===== config.mk =====
export PLATFORM = asap7
export DESIGN_NAME = ram_arbiter
export DESIGN_NICKNAME = d
export VERILOG_FILES = /design/src/rtl/ram_arbiter.sv
export SDC_FILE = /design/constraint.sdc
export NUM_CORES = 1
export LEC_CHECK = 0
export BUFFER_PORTS_ARGS = -buffer_cell BUFx2_ASAP7_75t_R
export CELL_PAD_IN_SITES_DETAIL_PLACEMENT = 1
export CELL_PAD_IN_SITES_GLOBAL_PLACEMENT = 2
export CORE_MARGIN = 1
export CORE_UTILIZATION = 30
export CORNER = TC
export CTS_CLUSTER_SIZE = 12
export DETAILED_ROUTE_END_ITERATION = 12
export GPL_ROUTABILITY_DRIVEN = 0
export MAX_ROUTING_LAYER = M5
export PLACE_DENSITY_LB_ADDON = 0.1
export SLEW_MARGIN = 20
export SYNTH_ARGS = -nofsm -noshare
export SYNTH_HDL_FRONTEND = slang
export SYNTH_SLANG_ARGS = --single-unit

===== constraint.sdc =====
# times in ps, capacitances in fF
create_clock -name clk -period 230 [get_ports clk]
set_clock_uncertainty 10 [all_clocks]
set_input_delay 11.5 -clock clk [delete_from_list [all_inputs] [get_ports clk]]
set_output_delay 11.5 -clock clk [all_outputs]
set_load 2 [all_outputs]

===== src/rtl/ram_arbiter.sv =====
// rtl/ram_arbiter.sv - round-robin arbiter sequencing two requesters onto a single-port 32x16 RAM
module ram_arbiter #(
    parameter int DATA_W = 16,
    parameter int ADDR_W = 5
) (
    input  logic              clk,
    input  logic              rst,
    input  logic              req0,
    input  logic              req1,
    input  logic              we0,
    input  logic              we1,
    input  logic [ADDR_W-1:0] addr0,
    input  logic [ADDR_W-1:0] addr1,
    input  logic [DATA_W-1:0] wdata0,
    input  logic [DATA_W-1:0] wdata1,
    output logic              gnt0,
    output logic              gnt1,
    output logic              rvalid0,
    output logic              rvalid1,
    output logic [DATA_W-1:0] rdata0,
    output logic [DATA_W-1:0] rdata1,
    output logic              busy,
    output logic              ram_wrenable,
    output logic              ram_rdenable,
    output logic [ADDR_W-1:0] ram_address,
    output logic [DATA_W-1:0] ram_data_in,
    input  logic [DATA_W-1:0] ram_data_out
);

    typedef enum logic [1:0] {
        IDLE   = 2'd0,
        ACCESS = 2'd1,
        RDWAIT = 2'd2
    } state_t;

    state_t              state_q, state_d;
    logic                winner_q, winner_d;
    logic                last_winner_q, last_winner_d;
    logic                ram_wrenable_q, ram_wrenable_d;
    logic                ram_rdenable_q, ram_rdenable_d;
    logic [ADDR_W-1:0]   ram_address_q, ram_address_d;
    logic [DATA_W-1:0]   ram_data_in_q, ram_data_in_d;
    logic [DATA_W-1:0]   rdata0_q, rdata0_d;
    logic [DATA_W-1:0]   rdata1_q, rdata1_d;
    logic                rvalid0_q, rvalid0_d;
    logic                rvalid1_q, rvalid1_d;
    logic                pick;
    logic                pick_we;

    always_comb begin
        state_d        = state_q;
        winner_d       = winner_q;
        last_winner_d  = last_winner_q;
        ram_wrenable_d = 1'b0;
        ram_rdenable_d = 1'b0;
        ram_address_d  = ram_address_q;
        ram_data_in_d  = ram_data_in_q;
        rdata0_d       = rdata0_q;
        rdata1_d       = rdata1_q;
        rvalid0_d      = 1'b0;
        rvalid1_d      = 1'b0;
        pick           = 1'b0;
        pick_we        = 1'b0;

        case (state_q)
            IDLE: begin
                if (req0 || req1) begin
                    // Under contention the port that did not win last time goes first.
                    pick           = (req0 && req1) ? ~last_winner_q : req1;
                    pick_we        = pick ? we1 : we0;
                    winner_d       = pick;
                    last_winner_d  = pick;
                    ram_wrenable_d = pick_we;
                    ram_rdenable_d = ~pick_we;
                    ram_address_d  = pick ? addr1 : addr0;
                    ram_data_in_d  = pick ? wdata1 : wdata0;
                    state_d        = ACCESS;
                end
            end
            ACCESS: begin
                state_d = ram_wrenable_q ? IDLE : RDWAIT;
            end
            RDWAIT: begin
                if (winner_q) begin
                    rdata1_d  = ram_data_out;
                    rvalid1_d = 1'b1;
                end else begin
                    rdata0_d  = ram_data_out;
                    rvalid0_d = 1'b1;
                end
                state_d = IDLE;
            end
            default: begin
                state_d = IDLE;
            end
        endcase
    end

    always_ff @(posedge clk) begin
        if (rst) begin
            state_q        <= IDLE;
            winner_q       <= 1'b0;
            last_winner_q  <= 1'b1;
            ram_wrenable_q <= 1'b0;
            ram_rdenable_q <= 1'b0;
            ram_address_q  <= '0;
            ram_data_in_q  <= '0;
            rdata0_q       <= '0;
            rdata1_q       <= '0;
            rvalid0_q      <= 1'b0;
            rvalid1_q      <= 1'b0;
        end else begin
            state_q        <= state_d;
            winner_q       <= winner_d;
            last_winner_q  <= last_winner_d;
            ram_wrenable_q <= ram_wrenable_d;
            ram_rdenable_q <= ram_rdenable_d;
            ram_address_q  <= ram_address_d;
            ram_data_in_q  <= ram_data_in_d;
            rdata0_q       <= rdata0_d;
            rdata1_q       <= rdata1_d;
            rvalid0_q      <= rvalid0_d;
            rvalid1_q      <= rvalid1_d;
        end
    end

    assign gnt0         = (state_q == ACCESS) && !winner_q;
    assign gnt1         = (state_q == ACCESS) && winner_q;
    assign busy         = (state_q != IDLE);
    assign rvalid0      = rvalid0_q;
    assign rvalid1      = rvalid1_q;
    assign rdata0       = rdata0_q;
    assign rdata1       = rdata1_q;
    assign ram_wrenable = ram_wrenable_q;
    assign ram_rdenable = ram_rdenable_q;
    assign ram_address  = ram_address_q;
    assign ram_data_in  = ram_data_in_q;

endmodule


# After elaboration in Yosys (flattened, before gate mapping)
# Cells that the tools add are included.
# classes
eq_ne,3
reduce_logical,12
n_bitwise,6
n_mux,9
# ops
cell,n
16-bit two-way mux,1
1-bit inverter,6
2-bit AND reduction,3
5-bit two-way mux,1
1-bit two-way mux,4
2-bit two-way mux,2
2-bit one-hot mux with 2 select lines,1
1-bit logical AND,3
3-bit OR reduction,1
"2-bit by 1-bit == test with 1-bit output, second input constant",1
"2-bit == test, second input constant",1
2-bit logical NOT,1
"2-bit != test, second input constant",1
2-bit nonzero test,1
2-bit OR reduction,1
1-bit logical NOT,1
1-bit logical OR,1
# totals
in_bits,64
register_bits,61
wordCells,41
output_inout_bits,60

# Logic depth before layout (Yosys ltp)
# Gate-level depths: netlist of the first run.
# depth
ltp_word,4
ltp_mapped,6
ltp_nobuf,4

# Worst setup path after synthesis of the first run
# No wires, ideal clock.
# synth_path
kind,register to register
start,reg state_q[0]
end,reg rdata0_q[5] (netlist: rdata0[5])
setup_ps,20.1
slack_ps,12.7
required_ps,199.9
synth_period_minus_slack_ps,217.3
path_stages_with_launch,7
arrival_ps,187.1
n_path_buf,2
cell_sequence,DFFHQNx1 INVx3 OR3x1 BUFx6f BUFx6f NAND2x1 OA211x2
# synth_between
elab_chain_len,2
# synth_lines
element,line,rtl
start: declaration,36,"state_t state_q, state_d;"
start signal: assignment,113,state_q <= state_d;
2-bit == test,65,case (state_q)
2-bit AND reduction (no line),n/a,
end signal: assignment,120,rdata0_q <= rdata0_d;
end: declaration,43,"logic [DATA_W-1:0] rdata0_q, rdata0_d;"
# Every way passes these cells.
# A chain may end at the register's enable or synchronous reset.

# Worst setup path in the final report of the first run
# layout_path
start,reg last_winner_q
end,reg ram_data_in_q[13] (netlist: ram_data_in[13])
# layout_between
elab_chain_len,3
# layout_lines
element,line,rtl
start: declaration,38,"logic last_winner_q, last_winner_d;"
start signal: assignment,115,last_winner_q <= last_winner_d;
1-bit inverter,69,pick = (req0 && req1) ? ~last_winner_q : req1;
1-bit two-way mux,69,
16-bit two-way mux,76,ram_data_in_d = pick ? wdata1 : wdata0;
end signal: assignment,119,ram_data_in_q <= ram_data_in_d;
end: declaration,42,"logic [DATA_W-1:0] ram_data_in_q, ram_data_in_d;"
# Every way passes these cells.

==> metrics.csv, run 1 <==
metric,value,unit
syn-cell-area,39.8,um2
reg2reg_from,last_winner_q,
drtAntennaViolNets,0,
ys_ff_latch,61,
firstDrtPassIters,4,
yosys.area_share.simple,14.6,%
clkSlewWorstSetupHoldPaths,23,ps
seq_area_frac_synth,44.7,%
crit_slowest_cell,DFFHQNx1,
rsz0062_at_grt,yes,
irDropWorstVdd,4.27,mV
drtIter0Drc,33,
startpoint_type,register,
drv_slew,0,
nFillCells,989,
totalWireLength,1.06,mm
clk_path_buf_depth,2,
hold_class,input pin to register,
cpPeakStageDelay,67,ps
synth_comb_area_leader,compound AO/OA/AOI/OAI gates,
grt_pass1_vias,3677,
grt_max_degree,47,
setup_viol,0,
grt_first_pass_wirelength,1.65,mm
status,completed,
grt_usage,9.20,%
p_per_area,14100,nW/um2
gr-total-overflow,0,
synthArstFlopShare,0,%
fmaxAchievable,4500,MHz
cap_violations,0,
post-route-drc-count,0,
cpMostUsedCell,OA21x2,
worstPathCellList,OA21x2 -> AO21x1 -> OA21x2 -> BUFx2,
synth_compound_area_share,27.0,%
synthCells,314,
io_pins,124,
critPathLaunch,last_winner_q,
cts_setup_buffers,0,
ff2ff_path_depth,4,
yosysWarnings,1,
hold_depth,4,
numCtsBuffers,9,
hold_violations,0,
path_depth,4,
die_w,13.5,um
cp_max_fo,23,
dp_slack,9.30,ps
synthAdderAreaFrac,0,%
clock_sinks,61,
crit_type,register to register,
root_buffer,BUFx4,
cts_tree,done,
vias,3605,
syn_nets,378,
cts.htree.levels,3,
power.total,868,uW
area_growth,54.6,%
period_needed,222,ps
wire_per_inst,1.62,um
worst_slew_pin_slew,87.9,ps
critPathBufInv,1,
synth_area_leaders,"DFFHQNx1, OA21x2, OA211x2",
final_common_cell,BUFx2,
p_leak,0.0581,uW
final_layout_size_suffix_gt1_share,66.8,%
hp-start,ram_data_out[1],
synth_top_cell_area_share,44.7,%
slew-limit-headroom,72.5,%
critPathCaptureType,register,
setup_slack,7.59,ps
critical-path-top-delay-family,compound AO/OA/AOI/OAI gates,
start_util,30.7,%
r2r_setup_slack,8,ps
synth_top_cell_by_area,DFFHQNx1,
synthFlopType,DFFHQNx1,
final_cell_mix,"BUFx2, INVx1, DFFHQNx1, OA21x2, OA211x2",
io_buffers,123,
clk_latency,60,ps
postSynthAreaPerCell,0.127,um2
vias_per_cell,5.51,
die_y,13.5,um
synth_xor_area_share,0,%
layout.nets,629,
worstPathRequired,270,ps
crit_arrival,262,ps
fp.coreArea,130,um2
antenna_cells,0,
std_cell_rows,42,
hpwl,705,um
synthDistinctLibCells,21,
die-area,183,um2
period_share,96.7,%
-- report_power, final --
group / internal (uW) / switching [uW] / leakage, uW
Combinational: 125 / 89.3 / 0.0414
Clock: 177 / 122 / 0.00304
Sequential: 344 / 10.2 / 0.0136
Total: 646 / 222 / 0.0581
-- state kept, by name, summed over array words and instances (netlist names) --
register and count:
ram_data_in 16, ram_wrenable 1, last_winner_q 1, ram_rdenable 1, rvalid1 1, rdata0 16, rvalid0 1, state_q 2
rdata1 16, winner_q 1, ram_address 5
-- metal layers --
metal / wire, um / vias to the layer above / GRT usage (%)
M7: 0 / - / -
M6: 0 / 0 / -
M2: 407 / 1834 / 14.1
M1: - / 1509 / -
M5: 58 / 0 / 2.89
M3: 497 / 192 / 14.4
M4: 95 / 70 / 3.11
-- worst min-delay path, stage by stage --
cell	delay, ps
BUFx2	15
BUFx2	17
BUFx2	18
OA211x2	30
-- cells by family (layout without fill, tap and decap cells) --
| group | after synthesis | count (layout) |
|---|---|---|
| buffers and inverters | 85 | 341 |
| AO/OA/AOI/OAI | 103 | 103 |
| AND/OR/NAND/NOR | 65 | 65 |
| flip-flops | 61 | 61 |
-- metrics by stage --
| stage | utilization [%] | hold slack [ps] | instance area [um2] | std cells | setup TNS [ps] |
|---|---|---|---|---|---|
| after detailed placement | 38.5 | 26.6 | 50.0 | 511 | 0 |
| after global placement | 38.5 | 26.8 | 50.0 | 511 | 0 |
| after CTS | 46.3 | -20.9 | 60.1 | 634 | 0 |
| after floorplan | - | -1.63 | 39.8 | 314 | 0 |
| after global routing | 47.4 | 0.173 | 61.6 | 654 | -3.15 |
| final | 47.4 | 4.55 | 61.6 | 654 | 0 |
-- cell usage after synthesis (2+ instances only) --
cell and n:
INVx1 62, AO21x1 22, NAND2x1 32, BUFx6f 8, OA211x2 33, OA21x2 44, BUFx2 10, BUFx4f 2
OAI21x1 2, OR3x1 2, BUFx12f 2, AND3x1 2, DFFHQNx1 61, NOR2x1 2, AND2x2 24
-- path summary, 6_finish.rpt --
path | to
hold reg to reg | state_q[1]
setup / recovery | ram_data_in[13]
setup reg to reg | ram_data_in[13]
hold / removal | rdata0[1]
-- repair_timing --
item	4_1_cts	5_1_grt
endpoints found under the setup margin	0	3
hold buffers	107	20
hold endpoints to repair	60	11
gates resized for setup	0	2
-- area by class of cell --
cell class | count | area, um2 | area share, %
Tap cell | 84 | 2.45 | 3.98
Timing Repair Buffer | 262 | 19.7 | 32.0
Clock buffer | 14 | 2.04 | 3.32
Sequential cell | 61 | 17.8 | 28.9
Clock inverter | 2 | 0.204 | 0.332
Inverter | 63 | 2.78 | 4.52
Multi-Input combinational cell | 168 | 16.6 | 26.9
Note: power is estimated with default switching activity, not from simulation.
==> run 2: changes to the inputs <==
CELL_PAD_IN_SITES_DETAIL_PLACEMENT = 0   (was 1)
CELL_PAD_IN_SITES_GLOBAL_PLACEMENT = 1   (was 2)
CORE_UTILIZATION = 31   (was 30)
clock period = 250 ps   (was 230 ps; I/O delays follow)
==> metrics.csv, run 2 (synthesized netlist as in run 1, its figures left out) <==
metric,value,unit,change
p_leak,0.0574,uW,-1.2%
start_util,31.9,%,+1.2 points
cts_tree,done,,
root_buffer,BUFx4,,
wire_per_inst,1.46,um,-9.6%
wl_m4,83,um,-13%
period_needed,233,ps,+10.6 ps
rr_endpoint,ram_data_in[9],,
hold_depth,4,,unchanged
final_util,48.9,%,+1.5 points
totalWireLength,951,um,-10%
crit_arrival,272,ps,+10 ps
r2r_setup_slack,17,ps,+9 ps
intPower,606,uW,-6.2%
critPathBufInv,0,,-1
grt_pass1_vias,3449,,-6.2%
drtAntennaViolNets,0,,unchanged
combinationalPowerShare,23.7,%,-1.0 points
path_depth,4,,unchanged
area_growth,53.5,%,
hpwl,658,um,-6.7%
cts_setup_buffers,0,,unchanged
period_share,93.2,%,-3.5 points
die-area,178,um2,-2.7%
io_pins,124,,unchanged
clkPwrFrac,35.5,%,+1.0 points
routed-wl-m3,410,um,-18%
post-route-drc-count,0,,unchanged
reg2reg_from,state_q[0],,
std_cell_rows,41,,-2.4%
clkSlewWorstSetupHoldPaths,22,ps,about the same
timing.setup.tns,0,ps,unchanged
hold_class,input pin to register,,
grt_max_degree,31,,-34%
irDropWorstVdd,5.82,mV,+36%
pwr-share-seq,40.8,%,about the same
hold_end,rdata1[10],,
crit_type,register to register,,
fp.coreArea,125,um2,-3.8%
gr-total-overflow,0,,unchanged
startpoint_type,register,,
grt_usage,8.73,%,-0.47 points
cpMostUsedCell,OA21x2,,
p_per_area,13100,nW/um2,-7.1%
clk_path_buf_depth,2,,unchanged
status,completed,,
hold_violations,0,,unchanged
die_w,13.3,um,-1.4%
dpl.cell_count,508,,-0.59%
die_y,13.3,um,-1.4%
cts.htree.levels,3,,unchanged
worstPathRequired,289,ps,+19 ps
cpPeakStageDelay,67,ps,about the same
grt_first_pass_wirelength,1.53,mm,-7.3%
fmaxAchievable,4290,MHz,-4.6%
clock_sinks,61,,unchanged
p_sw_share,24.3,%,-1.3 points
finalNonFillerCells,650,,-0.61%
antenna_cells,0,,unchanged
slew-limit-headroom,72.2,%,-0.28 points
vias,3500,,-2.9%
firstDrtPassIters,2,,-2
layout.nets,627,,-0.32%
crit_slowest_cell,DFFHQNx1,,
drv_slew,0,,unchanged
rsz0062_at_grt,no,,
worst_slew_pin_slew,88.8,ps,+0.885 ps
final_cell_mix,"BUFx2, INVx1, DFFHQNx1, OA21x2, OA211x2",,
critPathCaptureType,register,,
final_layout_size_suffix_gt1_share,66.7,%,-0.12 points
switching_power,194,uW,-12%
clk_latency,60,ps,about the same
final_common_cell,BUFx2,,
io_buffers,123,,unchanged
cp_max_fo,22,,-4.3%
critical-path-top-delay-family,compound AO/OA/AOI/OAI gates,,
vias_per_cell,5.38,,-2.3%
worstPathCellList,AND2x4 -> OA21x2 -> OA21x2 -> OA21x2,,
cap_violations,0,,unchanged
numCtsBuffers,9,,unchanged
m2Wirelength,407,um,unchanged
ff2ff_path_depth,4,,unchanged
setup_viol,0,,unchanged
drtIter0Drc,43,,+30%
hp-start,ram_data_out[10],,
-- run 2: cell count changes in the layout (fill, tap and decap cells not counted) --
| cell | change |
|---|---|
| BUFx6f | -5 |
| BUFx10 | +1 |
| INVx5 | -2 |
| BUFx2 | +2 |
| BUFx3 | +2 |
-- run 2: stage by stage --
stage / power (uW) / hold WS, ps / setup WS [ps] / cell area (um2)
6_report: 800 / 6.52 / 17.0 / 61.1
5_1_grt: 826 / 2.12 / 9.78 / 61.1
4_1_cts: 802 / -18.8 / 16.6 / 59.6
3_5_place_dp: 496 / 28.7 / 15.4 / 49.6
3_3_place_gp: 496 / 27.6 / 17.1 / 49.6
2_1_floorplan: 452 / -0.632 / 32.7 / 39.8
-- run 2: timing repair --
action | 4_1_cts | 5_1_grt
endpoints found under the hold margin | 59 | 10
gates resized for setup | 0 | 0
hold buffers | 106 | 20
-- run 2: routing by layer --
metal,global-route usage (%),vias up,share of wire (%)
M3,12.2,181,43
M1,-,1505,-
M2,14.5,1750,43
M6,-,0,0
M5,2.95,0,5.2
M7,-,-,0
M4,3.47,64,8.7
-- run 2: worst max path at each step --
| stage | startpoint | to | slack [ps] |
|---|---|---|---|
| 2_1_floorplan | state_q[0] | rdata0[5] | 33 |
| 3_3_place_gp | state_q[0] | ram_data_in[14] | 17 |
| 3_5_place_dp | state_q[0] | ram_data_in[15] | 15 |
| 4_1_cts | state_q[0] | ram_address[1] | 17 |
| 5_1_grt | state_q[0] | ram_data_in[9] | 10 |
| 6_report | state_q[0] | ram_data_in[9] | 17 |
-- run 2: cell type report --
| cell class | count | area (um2) |
|---|---|---|
| timing repair buffer | 260 | 19.2 |
| tap | 82 | 2.39 |
| clock buffer | 16 | 2.32 |
| inverter | 63 | 2.78 |
| multi-input combinational | 168 | 16.6 |
| sequential | 61 | 17.8 |
| fill | 700 | 63.8 |
-- run 2: power groups by stage --
stage / Sequential, uW / Combinational (uW) / Clock [uW]
4_1_cts: 326 / 187 / 289
3_3_place_gp: 338 / 158 / 0
6_report: 326 / 190 / 284
3_5_place_dp: 338 / 159 / 0
2_1_floorplan: 337 / 115 / 0
5_1_grt: 327 / 201 / 298
-- run 2: tightest hold or removal path, cell delays in order --
cell and delay, ps:
BUFx2 15, BUFx2 17, BUFx2 18, OA211x2 30
==> run 3: changes to the inputs <==
CELL_PAD_IN_SITES_DETAIL_PLACEMENT = not set   (was 0)
CELL_PAD_IN_SITES_GLOBAL_PLACEMENT = not set   (was 1)
PLACE_DENSITY_LB_ADDON = not set   (was 0.1)
==> metrics.csv, run 3 (synthesized netlist as in run 1, its figures left out) <==
metric,value,unit,change
antenna_cells,0,,unchanged
hp-start,we0,,
setup_viol,0,,unchanged
cap_violations,0,,unchanged
fp.coreArea,125,um2,unchanged
die_w,13.3,um,unchanged
area_growth,50.7,%,
clk_latency,61,ps,about the same
grt_usage,9.00,%,+0.27 points
rsz0062_at_grt,no,,
root_buffer,BUFx4,,
start_util,31.9,%,unchanged
drv_slew,0,,unchanged
crit_slowest_cell,DFFHQNx1,,
p_per_area,12200,nW/um2,-6.7%
worstPathCellList,AND2x4 -> OA21x2 -> OA21x2 -> OA21x2,,
cts_tree,done,,
cpPeakStageDelay,74,ps,+7 ps
final_cell_mix,"BUFx2, INVx1, DFFHQNx1, OA21x2, OA211x2",,
layout.nets,620,,-1.1%
reg2reg_from,state_q[1],,
drtIter0Drc,28,,-35%
die-area,178,um2,unchanged
clkSlewWorstSetupHoldPaths,21,ps,-2 ps
final_layout_size_suffix_gt1_share,66.3,%,-0.42 points
fin_hold_ws,4.72,ps,-1.80 ps
power.total,733,uW,-8.4%
vias_per_cell,5.59,,+3.8%
cts_setup_buffers,0,,unchanged
hold_violations,0,,unchanged
vias,3595,,+2.7%
startpoint_type,register,,
grt_first_pass_wirelength,1.59,mm,+4.3%
post-route-drc-count,0,,unchanged
clk_path_buf_depth,2,,unchanged
cp_max_fo,22,,unchanged
io_buffers,123,,unchanged
crit_arrival,279,ps,+7 ps
setup_slack,10.1,ps,-6.89 ps
period_needed,240,ps,+6.89 ps
slew-limit-headroom,72.8,%,+0.57 points
std_cell_rows,41,,unchanged
grt_pass1_vias,3492,,+1.2%
die_y,13.3,um,unchanged
critPathCaptureType,register,,
status,completed,,
routed-wl-m3,433,um,+5.6%
hpwl,655,um,-0.44%
hold_class,input pin to register,,
clock_sinks,61,,unchanged
cts.htree.levels,3,,unchanged
timing.setup.tns,0,ps,unchanged
m2Wirelength,388,um,-4.7%
numCtsBuffers,9,,unchanged
firstDrtPassIters,3,,+1
worst_slew_pin_slew,87.0,ps,-1.82 ps
fmaxAchievable,4170,MHz,-2.9%
totalWireLength,978,um,+2.8%
worstPathRequired,289,ps,about the same
drtAntennaViolNets,0,,unchanged
period_share,96.0,%,+2.8 points
gr-total-overflow,0,,unchanged
p_leak,0.0555,uW,-3.3%
cpMostUsedCell,OA21x2,,
irDropWorstVdd,5.73,mV,-1.4%
final_common_cell,BUFx2,,
grt_max_degree,38,,+23%
wl_m4,112,um,+35%
crit_type,register to register,,
critPathLaunch,state_q[1],,
final_util,48.0,%,-0.88 points
dp_slack,10.9,ps,-4.52 ps
io_pins,124,,unchanged
wire_per_inst,1.52,um,+4.0%
-- run 3: path summary, 6_finish.rpt --
| kind | end | slack [ps] | depth (start not counted) |
|---|---|---|---|
| setup / recovery | ram_data_in[3] | 10 | 4 |
| hold / removal | ram_wrenable | 5 | 4 |
| setup reg to reg | ram_data_in[3] | 10 | 4 |
| hold reg to reg | state_q[1] | 47 | 1 |
-- run 3: final cells by class --
type                    instances  area (um2)
inverters                      63        2.78
repair buffers                253        18.7
fillers                       618        64.9
multi-input cells             168        16.6
clock inverters                 2       0.146
well taps                      82        2.39
flip-flops and latches         61        17.8
clock buffers                  14        1.59
-- run 3: repair_timing --
item / in CTS / in global routing
endpoints found under the setup margin: 0 / 0
hold endpoints to repair: 58 / 9
hold buffers: 105 / 18
resized for setup: 0 / 0
-- run 3: stage by stage --
stage | instance area (um2) | instances
2_1_floorplan | 39.8 | 314
3_3_place_gp | 49.3 | 504
3_5_place_dp | 49.3 | 504
4_1_cts | 58.7 | 625
5_1_grt | 60.0 | 643
6_report | 60.0 | 643
-- run 3: worst max-delay path, delay by kind of cell, from the launching register on --
family	cells	cell delay [ps]
DFF	1	74
AOI/OAI and AO/OA	3	114
and+or+nand+nor	1	29
-- run 3: per-layer routing --
| metal | vias up | GRT usage, % | share of wire [%] |
|---|---|---|---|
| M2 | 1813 | 15.2 | 40 |
| M5 | 0 | 2.81 | 4.4 |
| M7 | - | - | 0 |
| M3 | 242 | 12.8 | 44 |
| M4 | 49 | 3.27 | 11 |
| M1 | 1491 | - | - |
| M6 | 0 | - | 0 |
-- run 3: report_power, final --
group,total (uW),internal (uW),switching [uW]
Sequential,327,317,9.44
Combinational,189,109,80.0
Clock,217,113,104
Total,733,540,193
